Note: the PDK is modified. The flow below ran on ASAP7 with modified .lib files, in which the cells' delays, pin capacitances and power were randomly rescaled. The results are therefore not those of the original ASAP7. The other PDK files (.lef, .gds, wire RC) are unchanged.

==> config.mk <==
export PLATFORM = asap7
export DESIGN_NAME = qeciphy_tx_comma_inserter_flat
export DESIGN_NICKNAME = d
export VERILOG_FILES = /design/src/rtl/qeciphy_pkg.sv /design/src/rtl/qeciphy_tx_comma_inserter_if.sv /design/src/rtl/qeciphy_period_counter.sv /design/src/rtl/qeciphy_tx_comma_inserter.sv /design/src/flat_wrapper.sv
export SDC_FILE = /design/constraint.sdc
export NUM_CORES = 1
export LEC_CHECK = 0
export BUFFER_PORTS_ARGS = -buffer_cell BUFx2_ASAP7_75t_R
export CAP_MARGIN = 10
export CELL_PAD_IN_SITES_DETAIL_PLACEMENT = 0
export CELL_PAD_IN_SITES_GLOBAL_PLACEMENT = 1
export CORE_MARGIN = 1.2
export CORE_UTILIZATION = 35
export CORNER = WC
export DETAILED_ROUTE_END_ITERATION = 10
export GPL_TIMING_DRIVEN = 0
export PLACE_DENSITY_LB_ADDON = 0.1
export SLEW_MARGIN = 10
export SYNTH_ARGS = -nofsm -noshare
export SYNTH_HDL_FRONTEND = slang
export SYNTH_SLANG_ARGS = --single-unit
export WC_NLDM_LIB_FILES = /design/modified/asap7sc7p5t_AO_RVT_SS_nldm_211120.lib /design/modified/asap7sc7p5t_INVBUF_RVT_SS_nldm_220122.lib /design/modified/asap7sc7p5t_OA_RVT_SS_nldm_211120.lib /design/modified/asap7sc7p5t_SIMPLE_RVT_SS_nldm_211120.lib /design/modified/asap7sc7p5t_SEQ_RVT_SS_nldm_220123.lib
==> constraint.sdc <==
# times in ps, capacitances in fF
create_clock -name clk -period 460 [get_ports clk]
set_clock_uncertainty 15 [all_clocks]
set_input_delay 46 -clock clk [delete_from_list [all_inputs] [get_ports clk]]
set_output_delay 46 -clock clk [all_outputs]
set_load 2 [all_outputs]
==> src/rtl/qeciphy_pkg.sv <==
// Constants and types shared by the QEC PHY transmit inserter and receive aligner.
package qeciphy_pkg;

  localparam int TX_DATA_W = 32;

  localparam logic [TX_DATA_W-1:0] COMMA_WORD = 32'h0000_00BC;
  localparam logic [TX_DATA_W-1:0] IDLE_WORD  = 32'h0000_0000;

  typedef enum logic [1:0] {
    ST_IDLE  = 2'd0,
    ST_TRAIN = 2'd1,
    ST_DATA  = 2'd2
  } tx_comma_fsm_t;

endpackage

==> src/rtl/qeciphy_tx_comma_inserter_if.sv <==
// User payload stream into the TX comma inserter (valid/ready handshake).
interface qeciphy_tx_comma_inserter_if;
  import qeciphy_pkg::*;

  logic [TX_DATA_W-1:0] tx_tdata;
  logic                 tx_tvalid;
  logic                 tx_tready;

  modport master (output tx_tdata, output tx_tvalid, input  tx_tready);
  modport slave  (input  tx_tdata, input  tx_tvalid, output tx_tready);

endinterface

==> src/rtl/qeciphy_period_counter.sv <==
// Wrapping 0..PERIOD-1 counter with synchronous clear and a slot flag on the last count.
module qeciphy_period_counter #(
  parameter  int PERIOD = 1024,
  localparam int CNT_W  = $clog2(PERIOD)
) (
  input  logic             clk,
  input  logic             rst,
  input  logic             clear_i,
  input  logic             en_i,
  output logic [CNT_W-1:0] count_o,
  output logic             slot_o
);

  localparam logic [CNT_W-1:0] LAST = CNT_W'(PERIOD - 1);

  logic [CNT_W-1:0] count_q, count_d;

  always_comb begin
    count_d = count_q;
    if (clear_i) begin
      count_d = '0;
    end else if (en_i) begin
      count_d = (count_q == LAST) ? '0 : count_q + CNT_W'(1);
    end
  end

  always_ff @(posedge clk) begin
    if (rst) begin
      count_q <= '0;
    end else begin
      count_q <= count_d;
    end
  end

  assign count_o = count_q;
  assign slot_o  = (count_q == LAST);

endmodule

==> src/rtl/qeciphy_tx_comma_inserter.sv <==
// TX comma inserter: fixed-cadence comma words, idle fill while training,
// and user payload merged into the non-comma slots once in DATA.
module qeciphy_tx_comma_inserter
  import qeciphy_pkg::*;
#(
  parameter int COMMA_PERIOD      = 1024,
  parameter int MIN_TRAIN_PERIODS = 8
) (
  input  logic                  clk,
  input  logic                  rst,
  input  logic                  i_enable,
  input  logic                  i_train_req,
  input  logic                  i_remote_aligned,
  qeciphy_tx_comma_inserter_if.slave s_tx,
  output logic [TX_DATA_W-1:0]  o_tx_data,
  output logic                  o_tx_comma,
  output logic                  o_training,
  output logic                  o_data_mode
);

  localparam int PC_W = $clog2(COMMA_PERIOD);
  localparam int TC_W = $clog2(MIN_TRAIN_PERIODS + 1);
  localparam logic [TC_W-1:0] TC_MAX = TC_W'(MIN_TRAIN_PERIODS);

  tx_comma_fsm_t        state_q, state_d;
  logic [TC_W-1:0]      tc_q, tc_d;
  logic [TX_DATA_W-1:0] tx_data_q, tx_data_d;
  logic                 tx_comma_q, tx_comma_d;
  logic                 training_q, data_mode_q;
  logic [PC_W-1:0]      pc;
  logic                 slot;
  logic                 pc_clear;
  logic                 train_done;

  // Clearing on the way into IDLE as well keeps pc at 0 for every IDLE cycle,
  // so the first TRAIN cycle always starts a fresh period.
  assign pc_clear = (state_q == ST_IDLE) || (state_d == ST_IDLE);

  qeciphy_period_counter #(
    .PERIOD (COMMA_PERIOD)
  ) u_period_counter (
    .clk     (clk),
    .rst     (rst),
    .clear_i (pc_clear),
    .en_i    (1'b1),
    .count_o (pc),
    .slot_o  (slot)
  );

  // tc at MIN-1 means this slot's comma completes the training quota.
  assign train_done = slot && (tc_q >= (TC_MAX - TC_W'(1))) &&
                      i_remote_aligned && !i_train_req;

  always_comb begin
    state_d = state_q;
    if (!i_enable) begin
      state_d = ST_IDLE;
    end else begin
      case (state_q)
        ST_IDLE:  state_d = ST_TRAIN;
        ST_TRAIN: if (train_done) state_d = ST_DATA;
        ST_DATA:  if (i_train_req) state_d = ST_TRAIN;
        default:  state_d = ST_IDLE;
      endcase
    end
  end

  always_comb begin
    tc_d = '0;
    if (state_q == ST_TRAIN) begin
      tc_d = tc_q;
      if (slot && (tc_q != TC_MAX)) tc_d = tc_q + TC_W'(1);
    end
  end

  // Disable suppresses the word immediately, including a comma due this cycle.
  always_comb begin
    tx_comma_d = i_enable && slot && (state_q != ST_IDLE);
    if (tx_comma_d) begin
      tx_data_d = COMMA_WORD;
    end else if (i_enable && (state_q == ST_DATA) && s_tx.tx_tvalid) begin
      tx_data_d = s_tx.tx_tdata;
    end else begin
      tx_data_d = IDLE_WORD;
    end
  end

  always_ff @(posedge clk) begin
    if (rst) begin
      state_q     <= ST_IDLE;
      tc_q        <= '0;
      tx_data_q   <= IDLE_WORD;
      tx_comma_q  <= 1'b0;
      training_q  <= 1'b0;
      data_mode_q <= 1'b0;
    end else begin
      state_q     <= state_d;
      tc_q        <= tc_d;
      tx_data_q   <= tx_data_d;
      tx_comma_q  <= tx_comma_d;
      training_q  <= (state_q == ST_TRAIN);
      data_mode_q <= (state_q == ST_DATA);
    end
  end

  assign s_tx.tx_tready = (state_q == ST_DATA) && !slot;
  assign o_tx_data      = tx_data_q;
  assign o_tx_comma     = tx_comma_q;
  assign o_training     = training_q;
  assign o_data_mode    = data_mode_q;

  a_pc_idle_zero: assert property (@(posedge clk) disable iff (rst)
                                   (state_q == ST_IDLE) |-> (pc == '0));

endmodule
==> src/flat_wrapper.sv <==
// flat-port wrapper written by rule: the top's interface ports become plain ports
module qeciphy_tx_comma_inserter_flat import qeciphy_pkg::*;
#(
  parameter int COMMA_PERIOD      = 1024,
  parameter int MIN_TRAIN_PERIODS = 8
)
  (clk, rst, i_enable, i_train_req, i_remote_aligned, o_tx_data, o_tx_comma, o_training, o_data_mode, s_tx_tx_tdata, s_tx_tx_tvalid, s_tx_tx_tready);
  qeciphy_tx_comma_inserter_if s_tx_i ();
  input  logic clk;
  input  logic rst;
  input  logic i_enable;
  input  logic i_train_req;
  input  logic i_remote_aligned;
  output logic [TX_DATA_W-1:0] o_tx_data;
  output logic o_tx_comma;
  output logic o_training;
  output logic o_data_mode;
  input wire logic [$bits(s_tx_i.tx_tdata)-1:0] s_tx_tx_tdata;
  input wire logic [$bits(s_tx_i.tx_tvalid)-1:0] s_tx_tx_tvalid;
  output wire logic [$bits(s_tx_i.tx_tready)-1:0] s_tx_tx_tready;
  assign s_tx_i.tx_tdata = s_tx_tx_tdata;
  assign s_tx_i.tx_tvalid = s_tx_tx_tvalid;
  assign s_tx_tx_tready = s_tx_i.tx_tready;
  qeciphy_tx_comma_inserter #(.COMMA_PERIOD(COMMA_PERIOD), .MIN_TRAIN_PERIODS(MIN_TRAIN_PERIODS)) u_core (.clk(clk), .rst(rst), .i_enable(i_enable), .i_train_req(i_train_req), .i_remote_aligned(i_remote_aligned), .s_tx(s_tx_i), .o_tx_data(o_tx_data), .o_tx_comma(o_tx_comma), .o_training(o_training), .o_data_mode(o_data_mode));
endmodule
==> asap7_excerpts/config.mk <==
# Some lines of asap7/config.mk
# A value set with ?= is a default, which the design's own settings replace.
export DONT_USE_CELLS          = *x1p*_ASAP7* *xp*_ASAP7*
export DONT_USE_CELLS          += SDF* ICG*
export IO_PLACER_H             ?= M4
export IO_PLACER_V             ?= M5
export PLACE_DENSITY ?= 0.60
export MIN_ROUTING_LAYER       ?= M2
export MIN_CLK_ROUTING_LAYER   ?= M4
export MAX_ROUTING_LAYER       ?= M7
==> asap7_excerpts/tech.lef <==
# Some lines of asap7/lef/asap7_tech_1x_201209.lef
LAYER M1
  TYPE ROUTING ;
  DIRECTION VERTICAL ;
  PITCH 0.036 ;
  WIDTH 0.018 ;
END M1
LAYER M2
  TYPE ROUTING ;
  DIRECTION HORIZONTAL ;
  WIDTH 0.018 ;
  PITCH 0.045 0.036 ;
END M2
LAYER M3
  TYPE ROUTING ;
  DIRECTION VERTICAL ;
  PITCH 0.036 ;
  WIDTH 0.018 ;
END M3
LAYER M4
  TYPE ROUTING ;
  DIRECTION HORIZONTAL ;
  PITCH 0.048 ;
  WIDTH 0.024 ;
END M4
LAYER M5
  TYPE ROUTING ;
  DIRECTION VERTICAL ;
  PITCH 0.048 ;
  WIDTH 0.024 ;
END M5
LAYER M6
  TYPE ROUTING ;
  DIRECTION HORIZONTAL ;
  PITCH 0.064 ;
  WIDTH 0.032 ;
END M6
LAYER M7
  TYPE ROUTING ;
  DIRECTION VERTICAL ;
  PITCH 0.064 ;
  WIDTH 0.032 ;
  TYPE ROUTING ;
  DIRECTION VERTICAL ;
END M7
# Some lines of asap7/lef/asap7sc7p5t_28_R_1x_220121a.lef
SITE asap7sc7p5t
  CLASS CORE ;
  SIZE 0.054 BY 0.270 ;
END asap7sc7p5t
==> asap7_excerpts/setRC.tcl <==
# Some lines of asap7/setRC.tcl
# kohm/um and fF/um, for estimates until the routed wires are extracted.
set_layer_rc -layer M2 -resistance 4.62311E-02 -capacitance 1.84542E-01
set_layer_rc -layer M3 -resistance 3.63251E-02 -capacitance 1.53955E-01
set_layer_rc -layer M4 -resistance 2.03083E-02 -capacitance 1.89434E-01
set_layer_rc -layer M5 -resistance 1.93005E-02 -capacitance 1.71593E-01
set_layer_rc -layer M6 -resistance 1.18619E-02 -capacitance 1.76146E-01
set_layer_rc -layer M7 -resistance 1.25311E-02 -capacitance 1.47030E-01
set_wire_rc -signal -resistance 3.23151E-02 -capacitance 1.73323E-01
set_wire_rc -clock -resistance 5.13971E-02 -capacitance 1.44549E-01
==> asap7_excerpts/modified/cells.lib <==
/* modified .lib (not the original values) */
/* An excerpt, not the whole library; the values are the modified ones that the flow read. Cells:
   for some kinds of gate, the type with the most instances after synthesis of the first run. It
   also covers part of the worst setup path after layout of the first run. Some of that path's arcs
   have their delay table, with only the index points near the path's slews and loads. Further
   tables are examples, with their first few index points only. All files have the units and
   conditions of the first. Everything else is left out. */
/* /design/modified/asap7sc7p5t_AO_RVT_SS_nldm_211120.lib (modified) */
library (asap7sc7p5t_AO_RVT_SS_nldm_211120) {
  delay_model : table_lookup;
  capacitive_load_unit (1,ff);
  leakage_power_unit : "1pW";
  time_unit : "1ps";
  voltage_unit : "1V";
  nom_voltage : 0.63;
  lu_table_template (delay_template_7x7_x1) {
    variable_1 : input_net_transition;
    variable_2 : total_output_net_capacitance;
  }
  cell (AO21x1_ASAP7_75t_R) {
    area : 0.08748;
    leakage_power () {
      value : 1563.66;
    }
    pin (Y) {
      direction : output;
      function : "(A1 * A2) + (B)";
      timing () {
        related_pin : "A1";
        timing_sense : positive_unate;
        timing_type : combinational;
        cell_rise (delay_template_7x7_x1) {
          index_1 ("5, 10, 20");
          index_2 ("0.72, 1.44");
          values ( \
            "23.7945, 28.8578", \
            "25.0121, 30.0784", \
            "27.3672, 32.4004" \
          );
        }
      }
    }
    pin (A1) {
      direction : input;
      capacitance : 0.488781;
    }
    pin (A2) {
      direction : input;
      capacitance : 0.501839;
    }
    pin (B) {
      direction : input;
      capacitance : 0.502684;
    }
  }
}
/* /design/modified/asap7sc7p5t_INVBUF_RVT_SS_nldm_220122.lib (modified) */
library (asap7sc7p5t_INVBUF_RVT_SS_nldm_211120) {
  lu_table_template (delay_template_7x7_x1) {
    variable_1 : input_net_transition;
    variable_2 : total_output_net_capacitance;
  }
  power_lut_template (power_template_7x7_x1) {
    variable_1 : input_transition_time;
    variable_2 : total_output_net_capacitance;
  }
  cell (BUFx2_ASAP7_75t_R) {
    area : 0.0729;
    leakage_power () {
      value : 1697.31;
    }
    pin (Y) {
      direction : output;
      function : "A";
      timing () {
        related_pin : "A";
        timing_sense : positive_unate;
        timing_type : combinational;
        cell_fall (delay_template_7x7_x1) {
          index_1 ("10, 20");
          index_2 ("1.44, 2.88, 5.76");
          values ( \
            "28.1685, 32.6154, 40.2098", \
            "31.6401, 36.1027, 43.6869" \
          );
        }
      }
    }
    pin (A) {
      direction : input;
      capacitance : 0.47611;
    }
  }
  cell (BUFx6f_ASAP7_75t_R) {
    area : 0.1458;
    pin (Y) {
      direction : output;
      function : "A";
      timing () {
        related_pin : "A";
        timing_sense : positive_unate;
        timing_type : combinational;
        cell_fall (delay_template_7x7_x1) {
          index_1 ("20, 40");
          index_2 ("2.88, 5.76, 11.52, 23.04");
          values ( \
            "27.6559, 30.9048, 36.3246, 45.92", \
            "34.2612, 37.5324, 42.9237, 52.4848" \
          );
        }
      }
    }
    pin (A) {
      direction : input;
      capacitance : 1.05209;
    }
  }
  cell (INVx1_ASAP7_75t_R) {
    area : 0.04374;
    leakage_power () {
      value : 707.158;
    }
    pin (Y) {
      direction : output;
      function : "!A";
      timing () {
        related_pin : "A";
        timing_sense : negative_unate;
        timing_type : combinational;
        cell_rise (delay_template_7x7_x1) {
          index_1 ("5, 10");
          index_2 ("0.72, 1.44");
          values ( \
            "9.24051, 13.5997", \
            "10.8861, 15.2753" \
          );
        }
      }
      internal_power () {
        related_pin : "A";
        rise_power (power_template_7x7_x1) {
          index_1 ("5, 10, 20");
          index_2 ("0.72, 1.44");
          values ( \
            "0.111219, 0.112936", \
            "0.10804, 0.110487", \
            "0.104397, 0.106089" \
          );
        }
      }
    }
    pin (A) {
      direction : input;
      capacitance : 0.648218;
    }
  }
}
/* /design/modified/asap7sc7p5t_OA_RVT_SS_nldm_211120.lib (modified) */
library (asap7sc7p5t_OA_RVT_SS_nldm_211120) {
  lu_table_template (delay_template_7x7_x1) {
    variable_1 : input_net_transition;
    variable_2 : total_output_net_capacitance;
  }
  cell (OAI21x1_ASAP7_75t_R) {
    area : 0.11664;
    leakage_power () {
      value : 1355.54;
    }
    pin (Y) {
      direction : output;
      function : "(!A1 * !A2) + (!B)";
      timing () {
        related_pin : "A1";
        timing_sense : negative_unate;
        timing_type : combinational;
        cell_rise (delay_template_7x7_x1) {
          index_1 ("5, 10, 20");
          index_2 ("0.72, 1.44");
          values ( \
            "12.9964, 17.0179", \
            "14.2097, 18.2121", \
            "16.8116, 20.8241" \
          );
        }
      }
    }
    pin (A1) {
      direction : input;
      capacitance : 1.17219;
    }
    pin (A2) {
      direction : input;
      capacitance : 0.996778;
    }
    pin (B) {
      direction : input;
      capacitance : 1.33102;
    }
  }
}
/* /design/modified/asap7sc7p5t_SIMPLE_RVT_SS_nldm_211120.lib (modified) */
library (asap7sc7p5t_SIMPLE_RVT_SS_nldm_211120) {
  lu_table_template (delay_template_7x7_x1) {
    variable_1 : input_net_transition;
    variable_2 : total_output_net_capacitance;
  }
  power_lut_template (power_template_7x7_x1) {
    variable_1 : input_transition_time;
    variable_2 : total_output_net_capacitance;
  }
  cell (AND3x1_ASAP7_75t_R) {
    area : 0.08748;
    leakage_power () {
      value : 1130.85;
    }
    pin (Y) {
      direction : output;
      function : "(A * B * C)";
      timing () {
        related_pin : "C";
        timing_sense : positive_unate;
        timing_type : combinational;
        cell_fall (delay_template_7x7_x1) {
          index_1 ("20, 40");
          index_2 ("0.72, 1.44");
          values ( \
            "30.5892, 35.0996", \
            "37.8359, 42.3807" \
          );
        }
      }
      internal_power () {
        related_pin : "C";
        rise_power (power_template_7x7_x1) {
          index_1 ("5, 10");
          index_2 ("0.72, 1.44");
          values ( \
            "0.0759247, 0.0787462", \
            "0.0741128, 0.0768715" \
          );
        }
      }
    }
    pin (A) {
      direction : input;
      capacitance : 0.504775;
    }
    pin (B) {
      direction : input;
      capacitance : 0.470242;
    }
    pin (C) {
      direction : input;
      capacitance : 0.469516;
    }
  }
  cell (NAND2x1_ASAP7_75t_R) {
    area : 0.08748;
    leakage_power () {
      value : 1091.29;
    }
    pin (Y) {
      direction : output;
      function : "(!A) + (!B)";
      timing () {
        related_pin : "A";
        timing_sense : negative_unate;
        timing_type : combinational;
        cell_rise (delay_template_7x7_x1) {
          index_1 ("5, 10, 20");
          index_2 ("0.72, 1.44, 2.88");
          values ( \
            "17.6626, 23.2631, 34.2282", \
            "19.6026, 25.2513, 36.2619", \
            "23.777, 29.3913, 40.4023" \
          );
        }
      }
    }
    pin (A) {
      direction : input;
      capacitance : 1.05438;
    }
    pin (B) {
      direction : input;
      capacitance : 1.05387;
    }
  }
  cell (NOR3x1_ASAP7_75t_R) {
    area : 0.16038;
    leakage_power () {
      value : 2018.3;
    }
    pin (Y) {
      direction : output;
      function : "(!A * !B * !C)";
      timing () {
        related_pin : "A";
        timing_sense : negative_unate;
        timing_type : combinational;
        cell_rise (delay_template_7x7_x1) {
          index_1 ("5, 10");
          index_2 ("0.72, 1.44");
          values ( \
            "10.0053, 13.4724", \
            "10.7726, 14.2772" \
          );
        }
      }
    }
    pin (A) {
      direction : input;
      capacitance : 1.34795;
    }
    pin (B) {
      direction : input;
      capacitance : 1.30664;
    }
    pin (C) {
      direction : input;
      capacitance : 1.25746;
    }
  }
  cell (OR3x1_ASAP7_75t_R) {
    area : 0.08748;
    leakage_power () {
      value : 937.357;
    }
    pin (Y) {
      direction : output;
      function : "(A) + (B) + (C)";
    }
    pin (A) {
      direction : input;
      capacitance : 0.505245;
    }
    pin (B) {
      direction : input;
      capacitance : 0.470031;
    }
    pin (C) {
      direction : input;
      capacitance : 0.47051;
    }
  }
  cell (OR4x1_ASAP7_75t_R) {
    area : 0.10206;
    pin (Y) {
      direction : output;
      function : "(A) + (B) + (C) + (D)";
      timing () {
        related_pin : "C";
        timing_sense : positive_unate;
        timing_type : combinational;
        cell_fall (delay_template_7x7_x1) {
          index_1 ("40, 80, 160");
          index_2 ("0.72, 1.44");
          values ( \
            "47.8615, 52.714", \
            "52.7944, 57.7269", \
            "59.6395, 64.8024" \
          );
        }
      }
    }
    pin (A) {
      direction : input;
      capacitance : 0.509669;
    }
    pin (B) {
      direction : input;
      capacitance : 0.46909;
    }
    pin (C) {
      direction : input;
      capacitance : 0.465385;
    }
    pin (D) {
      direction : input;
      capacitance : 0.48295;
    }
  }
  cell (OR5x1_ASAP7_75t_R) {
    area : 0.11664;
    pin (Y) {
      direction : output;
      function : "(A) + (B) + (C) + (D) + (E)";
      timing () {
        related_pin : "D";
        timing_sense : positive_unate;
        timing_type : combinational;
        cell_fall (delay_template_7x7_x1) {
          index_1 ("20, 40, 80");
          index_2 ("2.88, 5.76, 11.52");
          values ( \
            "69.9899, 83.8954, 107.718", \
            "72.5142, 86.4287, 110.229", \
            "76.8589, 90.7622, 114.606" \
          );
        }
      }
    }
    pin (A) {
      direction : input;
      capacitance : 0.444413;
    }
    pin (B) {
      direction : input;
      capacitance : 0.39996;
    }
    pin (C) {
      direction : input;
      capacitance : 0.398538;
    }
    pin (D) {
      direction : input;
      capacitance : 0.399716;
    }
    pin (E) {
      direction : input;
      capacitance : 0.433936;
    }
  }
  cell (XOR2x2_ASAP7_75t_R) {
    area : 0.16038;
    leakage_power () {
      value : 2205.33;
    }
    pin (Y) {
      direction : output;
      function : "(A * !B) + (!A * B)";
      timing () {
        related_pin : "A";
        timing_sense : positive_unate;
        timing_type : combinational;
        when : "!B";
        cell_rise (delay_template_7x7_x1) {
          index_1 ("5, 10");
          index_2 ("1.44, 2.88, 5.76");
          values ( \
            "29.8049, 35.3138, 44.8057", \
            "31.1191, 36.6163, 46.1015" \
          );
        }
      }
    }
    pin (A) {
      direction : input;
      capacitance : 0.728639;
    }
    pin (B) {
      direction : input;
      capacitance : 0.774994;
    }
  }
}
/* /design/modified/asap7sc7p5t_SEQ_RVT_SS_nldm_220123.lib (modified) */
library (asap7sc7p5t_SEQ_RVT_SS_nldm_220123) {
  lu_table_template (delay_template_7x7) {
    variable_1 : input_net_transition;
    variable_2 : total_output_net_capacitance;
  }
  power_lut_template (passive_power_template_7x1) {
    variable_1 : input_transition_time;
  }
  cell (DFFHQNx1_ASAP7_75t_R) {
    area : 0.2916;
    leakage_power () {
      value : 2298.22;
    }
    pin (QN) {
      direction : output;
      function : "IQN";
      timing () {
        related_pin : "CLK";
        timing_sense : non_unate;
        timing_type : rising_edge;
        cell_fall (delay_template_7x7) {
          index_1 ("40, 80");
          index_2 ("0.72, 1.44, 2.88");
          values ( \
            "72.2739, 79.6608, 91.306", \
            "81.7429, 89.1219, 100.762" \
          );
        }
      }
    }
    pin (CLK) {
      direction : input;
      capacitance : 0.366243;
      internal_power () {
        when : "(!D * !QN)";
        fall_power (passive_power_template_7x1) {
          index_1 ("5, 10, 20");
          values ( \
            "0.487406, 0.485135, 0.48071" \
          );
        }
      }
    }
    pin (D) {
      direction : input;
      capacitance : 0.430275;
    }
    ff (IQN,IQNN) {
      clocked_on : "CLK";
      next_state : "!D";
    }
  }
}
# results with the modified .lib
Word-level counts from Yosys, hierarchy flattened
Index checks and enable logic that the tools add are counted. W data, S select, Z words.

Order comparisons: 1. Equal/unequal tests: 4. Add/sub/neg operators: 2. Bitwise gates (word level): 2. Mux-type cells: 6. Reductions and logical operators: 18.

Operators by type and width (number): $mux W8 (2); $add A10 B1 Y10 const B (1); $eq A10 B10 Y1 const B (1); $logic_and A1 B1 Y1 (9); $mux W2 (3); $pmux W2 S3 (1); $reduce_or A3 Y1 (2); $add A4 B1 Y4 const B (1); $ge A4 B3 Y1 const B (1); $logic_not A2 Y1 (2); $ne A4 B4 Y1 const B (1); $eq A2 B1 Y1 const B (1); $eq A2 B2 Y1 const B (1); $logic_not A1 Y1 (2); $not A1 Y1 (2); $reduce_bool A2 Y1 (1); $reduce_or A2 Y1 (1); $logic_or A1 B1 Y1 (1).

Register bits after elaboration: 51.

Depth between registers and ports, before layout
Gate-level depths: netlist of the first run.

Depth in word-level cells: 10. Depth in mapped cells: 7. Mapped depth without buffers: 4.

By module
A second synthesis of the first run with hierarchy kept.

Cells, all modules: 214. Area total of the unflattened synthesis: 29.204 um^2.

Modules (own cells, without submodules): qeciphy_tx_comma_inserter (seq. area each 11.956 um^2, cells each 161, times used 1, area each 22.512 um^2); qeciphy_period_counter (seq. area each 2.916 um^2, cells each 53, times used 1, area each 6.692 um^2).

Least setup slack after synthesis of the first run
OpenSTA, ideal clock, no wires.

Path kind: register to register. Start point: register u_core.u_period_counter.count_q[0], in the netlist u_core.u_period_counter.count_o[0]. End point: register u_core.tx_data_q[23], in the netlist u_core.o_tx_data[23]. Cell stages (with the launch flop): 8. Arrival: 370.6 ps. Setup slack: 66.7 ps. Required time: 437.3 ps. Buffers on the path: 3. Cells stage by stage: DFFHQNx1 OR5x1 BUFx3 OR4x1 BUFx3 OR3x1 BUFx6f AND3x1.

Cells in the longest elaborated chain, start to end: 4.

Ends and longest elaborated chain: from (decl) (line qeciphy_period_counter.sv:16) `logic [CNT_W-1:0] count_q, count_d;`; from (signal assigned) (line qeciphy_period_counter.sv:31) `count_q <= count_d;`; $eq A10 B10 Y1 (line qeciphy_period_counter.sv:36) `assign slot_o = (count_q == LAST);`; $logic_and A1 B1 Y1 (2 in series) (line qeciphy_tx_comma_inserter.sv:78) `tx_comma_d = i_enable && slot && (state_q != ST_IDLE);`; $reduce_or A3 Y1 (no source line); to (signal assigned) (line qeciphy_tx_comma_inserter.sv:99) `tx_data_q <= tx_data_d;`; to (decl) (line qeciphy_tx_comma_inserter.sv:27) `logic [TX_DATA_W-1:0] tx_data_q, tx_data_d;`.

Every way passes these cells. A chain may end at the register's enable or synchronous reset.

Worst setup path after layout of the first run
Start point: register u_core.u_period_counter.count_q[3], in the netlist u_core.u_period_counter.count_o[3]. End point: output port s_tx_tx_tready.

Cells in the longest elaborated chain, start to end: 3.

Ends and longest elaborated chain: $eq A10 B10 Y1 (line qeciphy_period_counter.sv:36); $logic_not A1 Y1 (line qeciphy_tx_comma_inserter.sv:106) `assign s_tx.tx_tready = (state_q == ST_DATA) && !slot;`; $logic_and A1 B1 Y1 (line qeciphy_tx_comma_inserter.sv:106); to (decl) (line flat_wrapper.sv:20) `output wire logic [$bits(s_tx_i.tx_tready)-1:0] s_tx_tx_tready;`.

Every way passes these cells.

Use of the excerpt's cells after synthesis of the first run
Cells by type: DFFHQNx1 (number 51, total area 14.872 um^2); INVx1 (number 42, total area 1.837 um^2); AND3x1 (number 39, total area 3.412 um^2); AO21x1 (number 7, total area 0.612 um^2); OR3x1 (number 7, total area 0.612 um^2); BUFx2 (number 6, total area 0.437 um^2); XOR2x2 (number 5, total area 0.802 um^2); OAI21x1 (number 5, total area 0.583 um^2); NAND2x1 (number 5, total area 0.437 um^2); OR4x1 (number 4, total area 0.408 um^2); NOR3x1 (number 2, total area 0.321 um^2); BUFx6f (number 2, total area 0.292 um^2); OR5x1 (number 1, total area 0.117 um^2); other types (7) (number 16, total area 1.560 um^2); total (number 192, total area 26.302 um^2).

Slew, load and delay along the final worst setup path of the first run
With extracted wires. A load is pins plus wire; the timer also models wire resistance, so a delay can differ from the table's value at that load.

Path kind: register to output. Clock arrival at the launching flip-flop: 75.0 ps.

Arcs: DFFHQNx1 (pins CLK -> QN, edge in and out rise -> fall, wire delay to the input 0.0 ps, slew at the input 54.7 ps, fanout 2, load capacitance 1.31 fF, arc delay 81.8 ps, arrival at the output 156.8 ps); OR5x1 (pins D -> Y, edge in and out fall -> fall, wire delay to the input 0.2 ps, slew at the input 34.0 ps, fanout 6, load capacitance 3.78 fF, arc delay 75.8 ps, arrival at the output 232.7 ps); OR4x1 (pins C -> Y, edge in and out fall -> fall, wire delay to the input 0.6 ps, slew at the input 46.3 ps, fanout 1, load capacitance 1.08 fF, arc delay 51.0 ps, arrival at the output 284.4 ps); BUFx6f (pins A -> Y, edge in and out fall -> fall, wire delay to the input 0.1 ps, slew at the input 20.3 ps, fanout 10, load capacitance 8.11 fF, arc delay 32.9 ps, arrival at the output 317.4 ps); AND3x1 (pins C -> Y, edge in and out fall -> fall, wire delay to the input 0.8 ps, slew at the input 20.9 ps, fanout 1, load capacitance 0.65 fF, arc delay 30.5 ps, arrival at the output 348.7 ps); BUFx2 (pins A -> Y, edge in and out fall -> fall, wire delay to the input 0.1 ps, slew at the input 13.9 ps, fanout 1, load capacitance 2.29 fF, arc delay 32.0 ps, arrival at the output 380.7 ps).

Arrival: 381.0 ps. Required time: 399.0 ps. Setup slack: 18.0 ps.

# results with the modified .lib
==> results of run 1 <==
==> sequential cells by signal, indices dropped and copies added (netlist names) <==
register	count
u_core.o_data_mode	1
u_core.o_training	1
u_core.tc_q	4
u_core.state_q	2
u_core.o_tx_data	32
u_core.u_period_counter.count_o	10
u_core.o_tx_comma	1
==> what timing repair did <==
item	CTS	global route
endpoints found under the hold margin	35	5
setup buffers	5	3
hold buffers	64	5
pin swaps	0	1
endpoints found under the setup margin	1	1
gates resized for setup	2	0
==> area by class of cell <==
cell class / count / area [um2] / area share, %
timing repair buffer: 150 / 11.1 / 27.7
multi-input combinational: 89 / 8.69 / 21.8
inverter: 42 / 1.84 / 4.61
buffer: 9 / 0.875 / 2.20
clock buffer: 7 / 0.642 / 1.61
sequential: 51 / 14.9 / 37.3
tap: 62 / 1.81 / 4.54
clock inverter: 1 / 0.0729 / 0.183
==> cells by family after synthesis <==
| family | Yosys count | share of synthesized area, % |
|---|---|---|
| and+or+nand+nor | 70 | 24.4 |
| buffers and inverters | 52 | 10.4 |
| DFF | 51 | 56.5 |
| AOI/OAI and AO/OA | 14 | 5.60 |
| xor gates and xnor gates | 5 | 3.05 |
==> synth_stat cells <==
master	instances	area (um2)
AND2x2	7	0.612
AND3x1	39	3.41
AND4x1	2	0.204
AND5x1	1	0.117
AO21x1	7	0.612
AOI211x1	1	0.175
BUFx2	6	0.437
BUFx3	2	0.175
BUFx6f	2	0.292
DFFHQNx1	51	14.9
INVx1	42	1.84
NAND2x1	5	0.437
NOR3x1	2	0.321
OA21x2	1	0.102
OAI21x1	5	0.583
OR2x2	2	0.175
OR3x1	7	0.612
OR4x1	4	0.408
OR5x1	1	0.117
XOR2x2	5	0.802
==> worst min-delay path, stage by stage <==
cell and delay [ps]:
BUFx2 22, BUFx2 25, AO21x1 30
==> metal layers <==
metal / track usage, % / share of wire (%) / vias to the layer above
M4: 2.84 / 9.3 / 37
M2: 11.3 / 39 / 1000
M7: 0 / 0 / -
M1: - / - / 916
M6: 0 / 0 / 0
M5: 2.47 / 5.8 / 0
M3: 10.7 / 45 / 95
==> metrics by stage <==
stage	worst slack [ps]	cell area, um2	utilization (%)
6_report	18.0	39.8	55.4
2_1_floorplan	66.7	26.3	-
3_5_place_dp	41.4	33.4	46.5
3_3_place_gp	41.5	33.4	46.5
4_1_cts	5.52	39.2	54.6
5_1_grt	1.48	39.8	55.4
==> worst min path at each step <==
stage                     startpoint                             end  slack [ps]  depth (start not counted)
floorplan                i_train_req    u_core.state_q[1]$_SDFF_PP0_          25                          1
global placement         i_train_req    u_core.state_q[1]$_SDFF_PP0_          53                          2
detailed placement       i_train_req    u_core.state_q[1]$_SDFF_PP0_          52                          2
CTS                      i_train_req    u_core.state_q[1]$_SDFF_PP0_         0.3                          4
global route        s_tx_tx_tdata[3]  u_core.o_tx_data[3]$_SDFF_PP0_         0.3                          3
finish              s_tx_tx_tdata[3]  u_core.o_tx_data[3]$_SDFF_PP0_           7                          3
==> where the power goes <==
| part | leakage [nW] | total [mW] | switching [mW] | internal (mW) |
|---|---|---|---|---|
| Combinational | 343 | 0.0132 | 0.00428 | 0.00858 |
| Clock | 9.97 | 0.0432 | 0.0275 | 0.0158 |
| Sequential | 93.6 | 0.111 | 0.0000735 | 0.111 |
==> results.toml, run 1 <==
[grt]
grt_pass1_wl_um = 885
track_usage_pct = 5.54
grt_overflow = 0
grt_pass1_vias = 2028
grt_max_degree = 16

[place]
dp_hpwl_um = 383
place.gp.congestion = 0.503
io_buffers = 73
placed_cells = 327

[final_layout]
final_common_cell = "BUFx2"
fillers = 412
drive_above_1_share_pct = 52.1
fin_cells = 411
layout_common_cells = "154 x BUFx2, 51 x DFFHQNx1, 42 x INVx1, 39 x AND3x1, 8 x BUFx3"
antennaDiodeCount = 0
synthToLayoutAreaGrowth_pct = 51.5
nets = 386

[timing]
fin_crit_sh_pct = 96.1
rsz0062_at_grt = "false"
worst_pin_slew_ps = 84.7
layout_min_cycle_time_ps = 442
slew_headroom_pct = 73.5
setup_violations = 0
maxSlewViolCount = 0
setup_tns_ps = 0
final_hold_viol_count = 0
hold_ws_ps = 7.12
fmax_mhz = 2260

[detailed_routing]
final_antenna_net_count = 0
wl_m3_um = 245
finalWirelength_um = 539
wl_m4_um = 50
first_iter_violations = 25
wl_per_cell_um = 1.31
vias = 2048
first_pass_iters = 3
wirelength_m2_um = 212
drc_errors = 0
detail_route.vias_per_cell = 4.98

[die]
die_y_um = 11.1
ios = 74
dieArea_um2 = 123
rows = 31
die_w_um = 11.1
initial_core_util_pct = 36.6
core_area_um2 = 71.9

[worst_setup_path]
crit_family = "simple AND/OR/NAND/NOR gates"
arrival_ps = 381
critPathMaxFanout = 10
critical_path_buf_inv_count = 2
r2r_cells = 6
cp-end-kind = "output port"
crit_type = "flip-flop to output port"
crit_path_max_incr_delay_ps = 82
cp.depth = 5
endpoint = "s_tx_tx_tready"
r2r_start = "u_core.u_period_counter.count_o[0]$_SDFF_PP0_"
crit_start = "u_core.u_period_counter.count_o[3]$_SDFF_PP0_"
reg2reg_to = "u_core.o_tx_data[24]$_SDFF_PP0_"
worstPathRequired_ps = 399
crit_chain = "OR5x1 > OR4x1 > BUFx6f > AND3x1 > BUFx2"
cp-start-kind = "flip-flop"
slowest_stage = "DFFHQNx1"
ff2ff_setup_slack_ps = 69

[job]
maxCapViolCount = 0

[hold_path]
hold_path_class = "primary input to flip-flop"

[power_and_ir_drop]
ir_drop_mv = 1.13
power.leakage_nw = 447
finalPower_mw = 0.168
p_per_area_mw_per_mm2 = 4200

[logic_synthesis]
synthCells = 192
netlist_area_um2 = 26.3
ys_types = 20
synth_warnings = 1
synthesis.nets = 230
ys_ff_latch = 51
synth_seq_area_share_pct = 56.5
syn_avg_cell_area_um2 = 0.137

[clock_network]
clock_latency_ps = 76
cts_sinks = 51
root_buffer = "BUFx2"
cts.reportedPaths.clkPinSlew_ps = 55
cts-buffers-inserted = 5
clock_path_buffers = 2
cts.htree.levels = 2
cts_tree = "built"

[run_status]
status = "complete, no violations"
Power figures use the tool's default switching activity.
==> run 2: changes to the inputs <==
- CELL_PAD_IN_SITES_DETAIL_PLACEMENT: 0 -> 1
- CELL_PAD_IN_SITES_GLOBAL_PLACEMENT: 1 -> 2
- CORE_UTILIZATION: 35 -> 31
# results with the modified .lib
==> run 2 against run 1 <==
- register-to-register slack worse by 21 ps
- cell area up 1.4%
- core utilization down 5.8 points
- hold slack worse by 0.58 ps
- first-iteration DRC count down 4.0%
- clock power up 32%
- critical path type unchanged
- fmax up 2.3%
- total power up 8.3%
- final cell count up 1.2%
- critical path depth unchanged
==> results.toml, run 2 (synthesis results as in run 1) <==
[power_and_ir_drop]
p_sw_share_pct = 18.2
internal_power_mw = 0.148
power_frac_seq_pct = 61.3
p_per_area_mw_per_mm2 = 4490
ir_drop_mv = 1.55
power.leakage_nw = 457
combPwrFrac_pct = 7.4
power_switching_mw = 0.0330
finalPower_mw = 0.181
power.share.clock_pct = 31.4

[worst_setup_path]
crit_type = "flip-flop to output port"
cp-end-kind = "output port"
ff2ff_setup_slack_ps = 48
arrival_ps = 371
reg2reg_to = "u_core.o_tx_data[9]$_SDFF_PP0_"
critPathMaxFanout = 5
r2r_cells = 7
worstPathRequired_ps = 399
r2r_start = "u_core.u_period_counter.count_o[4]$_SDFF_PP0_"
cp-start-kind = "flip-flop"

[place]
place.gp.congestion = 0.496
post_dp_cell_area_um2 = 33.5
dp_hpwl_um = 419
io_buffers = 73
pre_cts_ws_ps = 43.1

[die]
rows = 33
die_w_um = 11.6
core_area_um2 = 81.3
dieArea_um2 = 135
die_y_um = 11.6
initial_core_util_pct = 32.3
ios = 74

[final_layout]
antennaDiodeCount = 0
largest_reg_flops = 32
drive_above_1_share_pct = 52.3
fin_area_um2 = 40.4
final_common_cell = "BUFx2"
layout_common_cells = "153 x BUFx2, 51 x DFFHQNx1, 42 x INVx1, 39 x AND3x1, 9 x BUFx3"
fillers = 601
synthToLayoutAreaGrowth_pct = 53.6
nets = 387

[hold_path]
hold_path_class = "primary input to flip-flop"
hold_start = "i_train_req"
hold_depth = 4
hold_end = "u_core.state_q[1]$_SDFF_PP0_"

[clock_network]
cts_sinks = 51
clock_path_buffers = 2
clock_latency_ps = 79
cts_tree = "built"
cts-buffers-inserted = 5
cts.reportedPaths.clkPinSlew_ps = 60
cts.htree.levels = 2
root_buffer = "BUFx2"

[detailed_routing]
detail_route.vias_per_cell = 5.06
wl_m3_um = 309
finalWirelength_um = 628
wl_per_cell_um = 1.51
first_pass_iters = 3
final_antenna_net_count = 0
top_layer = "M5"
vias = 2107
first_iter_violations = 24
drc_errors = 0
wirelength_m2_um = 225
wl_m4_um = 42

[timing]
slew_headroom_pct = 74.9
maxSlewViolCount = 0
final_hold_viol_count = 0
setup_violations = 0
setup_tns_ps = 0
hold_ws_ps = 6.54
layout_min_cycle_time_ps = 432
fin_crit_sh_pct = 93.9
worst_pin_slew_ps = 80.4
fin_ws_ps = 28.0
fmax_mhz = 2310
rsz0062_at_grt = "false"

[job]
maxCapViolCount = 0

[run_status]
status = "complete, no violations"

[grt]
grt_overflow = 0
grt_pass1_vias = 2209
grt_max_degree = 17
track_usage_pct = 5.71
grt_pass1_wl_um = 993
run 2: cell count changes in the layout (fill, tap and decap cells not counted):
cell    delta
BUFx2      -1
BUFx24     +1
BUFx3      +1
INVx2      +1
INVx3      -1
run 2: layer usage:
layer | vias up | track usage (%)
M2 | 1040 | 10.6
M4 | 51 | 1.97
M1 | 918 | -
M7 | - | 0
M5 | 0 | 2.91
M3 | 98 | 12.3
M6 | 0 | 0
run 2: how the worst max path moves through the flow:
stage,from,end
after floorplan,u_core.u_period_counter.count_o[0]$_SDFF_PP0_,u_core.o_tx_data[23]$_SDFF_PP0_
after global placement,u_core.u_period_counter.count_o[0]$_SDFF_PP0_,u_core.o_tx_data[22]$_SDFF_PP0_
after detailed placement,u_core.u_period_counter.count_o[0]$_SDFF_PP0_,u_core.o_tx_data[25]$_SDFF_PP0_
after CTS,u_core.u_period_counter.count_o[3]$_SDFF_PP0_,s_tx_tx_tready
after global routing,u_core.u_period_counter.count_o[4]$_SDFF_PP0_,s_tx_tx_tready
final,u_core.u_period_counter.count_o[4]$_SDFF_PP0_,s_tx_tx_tready
run 2: power groups by stage:
stage                     Clock (mW)  Sequential, mW  Combinational, mW
after global placement             0           0.116            0.00619
after CTS                     0.0582           0.111             0.0130
final                         0.0569           0.111             0.0134
after floorplan                    0           0.116            0.00192
after detailed placement           0           0.116            0.00625
after global routing          0.0611           0.111             0.0141
run 2: layout make-up:
type	count	area, um2	area share (%)
inverters	42	1.84	4.55
multi-input cells	89	8.69	21.5
flip-flops and latches	51	14.9	36.8
repair buffers	151	11.1	27.6
clock buffers	7	1.01	2.49
well taps	66	1.92	4.76
clock inverters	1	0.0583	0.144
plain buffers	9	0.875	2.17
run 2: worst max-delay path, stage by stage, from the launching register on:
cell and delay, ps:
DFFHQNx1 84, OR5x1 74, OR4x1 51, BUFx6f 28
AND3x1 26, BUFx2 31
run 2: repair_timing:
item	in CTS	in global routing
setup endpoints to repair	1	1
pin swaps	0	1
gates resized for setup	2	0
setup buffers	4	5
hold endpoints to repair	35	2
hold buffers	67	2
run 2: metrics by stage:
stage	cells	utilization, %
2_1_floorplan	192	-
3_3_place_gp	331	41.3
3_5_place_dp	331	41.3
4_1_cts	409	49.0
5_1_grt	416	49.7
6_report	416	49.7
==> run 3: changes to the inputs <==
- BUFFER_PORTS_ARGS: -buffer_cell BUFx2_ASAP7_75t_R -> default
- CORE_UTILIZATION: 31 -> 35
- DONT_BUFFER_PORTS: default -> 1
# results with the modified .lib
==> run 3 against run 2 <==
- first-iteration DRC count shrank 13%
- via count shrank 3.3%
- register-to-register slack lost 17 ps
- critical path depth is the same
- cell area shrank 7.8%
- die area shrank 9.1%
==> results.toml, run 3 (synthesis results as in run 1) <==
[run_status]
status = "complete, no violations"

[worst_setup_path]
crit_family = "simple AND/OR/NAND/NOR gates"
r2r_start = "u_core.u_period_counter.count_o[4]$_SDFF_PP0_"
crit_start = "u_core.u_period_counter.count_o[4]$_SDFF_PP0_"
cp-end-kind = "output port"
slowest_stage = "DFFHQNx1"
crit_path_max_incr_delay_ps = 83
worstPathRequired_ps = 399
r2r_cells = 8
critPathMaxFanout = 10
reg2reg_to = "u_core.o_tx_data[31]$_SDFF_PP0_"
cp_common_cell = "BUFx6f"
ff2ff_setup_slack_ps = 31
crit_type = "flip-flop to output port"
cp-start-kind = "flip-flop"
critical_path_buf_inv_count = 2
arrival_ps = 384
crit_chain = "OR5x1 > BUFx6f > OR4x1 > BUFx6f > AND3x4"

[detailed_routing]
first_pass_iters = 2
wl_m4_um = 62
wirelength_m2_um = 221
vias = 2037
first_iter_violations = 21
finalWirelength_um = 656
drc_errors = 0
wl_m3_um = 335
wl_per_cell_um = 1.75
final_antenna_net_count = 0
detail_route.vias_per_cell = 5.45

[clock_network]
cts-buffers-inserted = 5
cts_tree = "built"
clock_path_buffers = 2
root_buffer = "BUFx2"
clock_latency_ps = 80
cts.htree.levels = 2
cts.reportedPaths.clkPinSlew_ps = 65
cts_sinks = 51

[timing]
slew_headroom_pct = 74.5
fin_crit_sh_pct = 96.7
fmax_mhz = 2250
worst_pin_slew_ps = 81.7
setup_tns_ps = 0
maxSlewViolCount = 0
final_hold_viol_count = 0
setup_violations = 0
rsz0062_at_grt = "true"
layout_min_cycle_time_ps = 445

[final_layout]
fillers = 532
antennaDiodeCount = 0
drive_above_1_share_pct = 46.8
nets = 349
final_common_cell = "BUFx2"
layout_common_cells = "115 x BUFx2, 51 x DFFHQNx1, 42 x INVx1, 38 x AND3x1, 8 x BUFx3"
synthToLayoutAreaGrowth_pct = 41.6
largest_reg_flops = 32
fin_area_um2 = 37.3

[die]
rows = 31
core_area_um2 = 71.9
initial_core_util_pct = 36.6
die_y_um = 11.1
die_w_um = 11.1
ios = 74
dieArea_um2 = 123

[power_and_ir_drop]
p_per_area_mw_per_mm2 = 4390
power.leakage_nw = 417
ir_drop_mv = 1.13

[grt]
grt_pass1_wl_um = 1030
track_usage_pct = 6.70
grt_overflow = 0
grt_max_degree = 19
grt_pass1_vias = 2168

[hold_path]
hold_end = "u_core.state_q[1]$_SDFF_PP0_"
hold_depth = 4
hold_path_class = "primary input to flip-flop"
hold_start = "i_train_req"

[place]
io_buffers = 0
dp_hpwl_um = 407
place.gp.congestion = 0.501
post_dp_cell_area_um2 = 28.1

[job]
maxCapViolCount = 0
-- run 3: cell types whose count changed in the layout (fill, tap and decap cells not counted), sizes merged --
| cell | change |
|---|---|
| BUF | -40 |
| INV | +2 |
-- run 3: area by class of cell --
type,instances,area [um2],share of cell area [%]
sequential,51,14.9,39.9
multi-input combinational,89,8.81,23.6
timing repair buffer,112,8.28,22.2
inverter,42,1.84,4.93
tap,62,1.81,4.85
buffer,10,1.02,2.74
clock buffer,5,0.365,0.978
clock inverter,3,0.262,0.705
-- run 3: through the flow --
step	std cells	total power [mW]	hold WS, ps	setup slack (ps)	utilization [%]
after floorplan	192	0.118	24.8	66.7	-
after global placement	254	0.118	25.3	44.5	39.1
after detailed placement	254	0.118	25.5	39.2	39.1
after CTS	367	0.163	-2.89	2.81	50.7
after global routing	374	0.167	4.16	0.146	51.8
final	374	0.163	6.27	15.0	51.8
-- run 3: report_power, final --
group / switching [mW] / internal [mW]
clock network: 0.0313 / 0.0109
registers: 0.0000813 / 0.111
logic: 0.00355 / 0.00599
total: 0.0350 / 0.128
-- run 3: timing repair --
item / in CTS / in global routing
endpoints found under the hold margin: 36 / 3
setup endpoints to repair: 1 / 1
setup buffers: 4 / 4
resized for setup: 0 / 5
hold buffers: 101 / 3
-- run 3: worst max-delay path by stage --
stage,to,cells after the start
floorplan,u_core.o_tx_data[23]$_SDFF_PP0_,7
global placement,u_core.o_tx_data[22]$_SDFF_PP0_,7
detailed placement,u_core.o_tx_data[22]$_SDFF_PP0_,7
CTS,s_tx_tx_tready,5
global route,s_tx_tx_tready,5
finish,s_tx_tx_tready,5
-- run 3: worst register-to-register path: stages, from the launching register on --
cell and delay [ps]:
DFFHQNx1 83, OR5x1 62, BUFx6f 32, OR4x1 48, BUFx6f 32, OR3x1 62, BUFx6f 44, AND3x1 31
BUFx2 28
-- run 3: routing by layer --
| layer | global-route usage (%) | part of all wire (%) | vias up |
|---|---|---|---|
| M6 | 0 | 0 | 0 |
| M5 | 2.91 | 5.6 | 0 |
| M1 | - | - | 842 |
| M2 | 11.7 | 34 | 1053 |
| M7 | 0 | 0 | - |
| M4 | 3.63 | 9.5 | 41 |
| M3 | 14.4 | 51 | 101 |
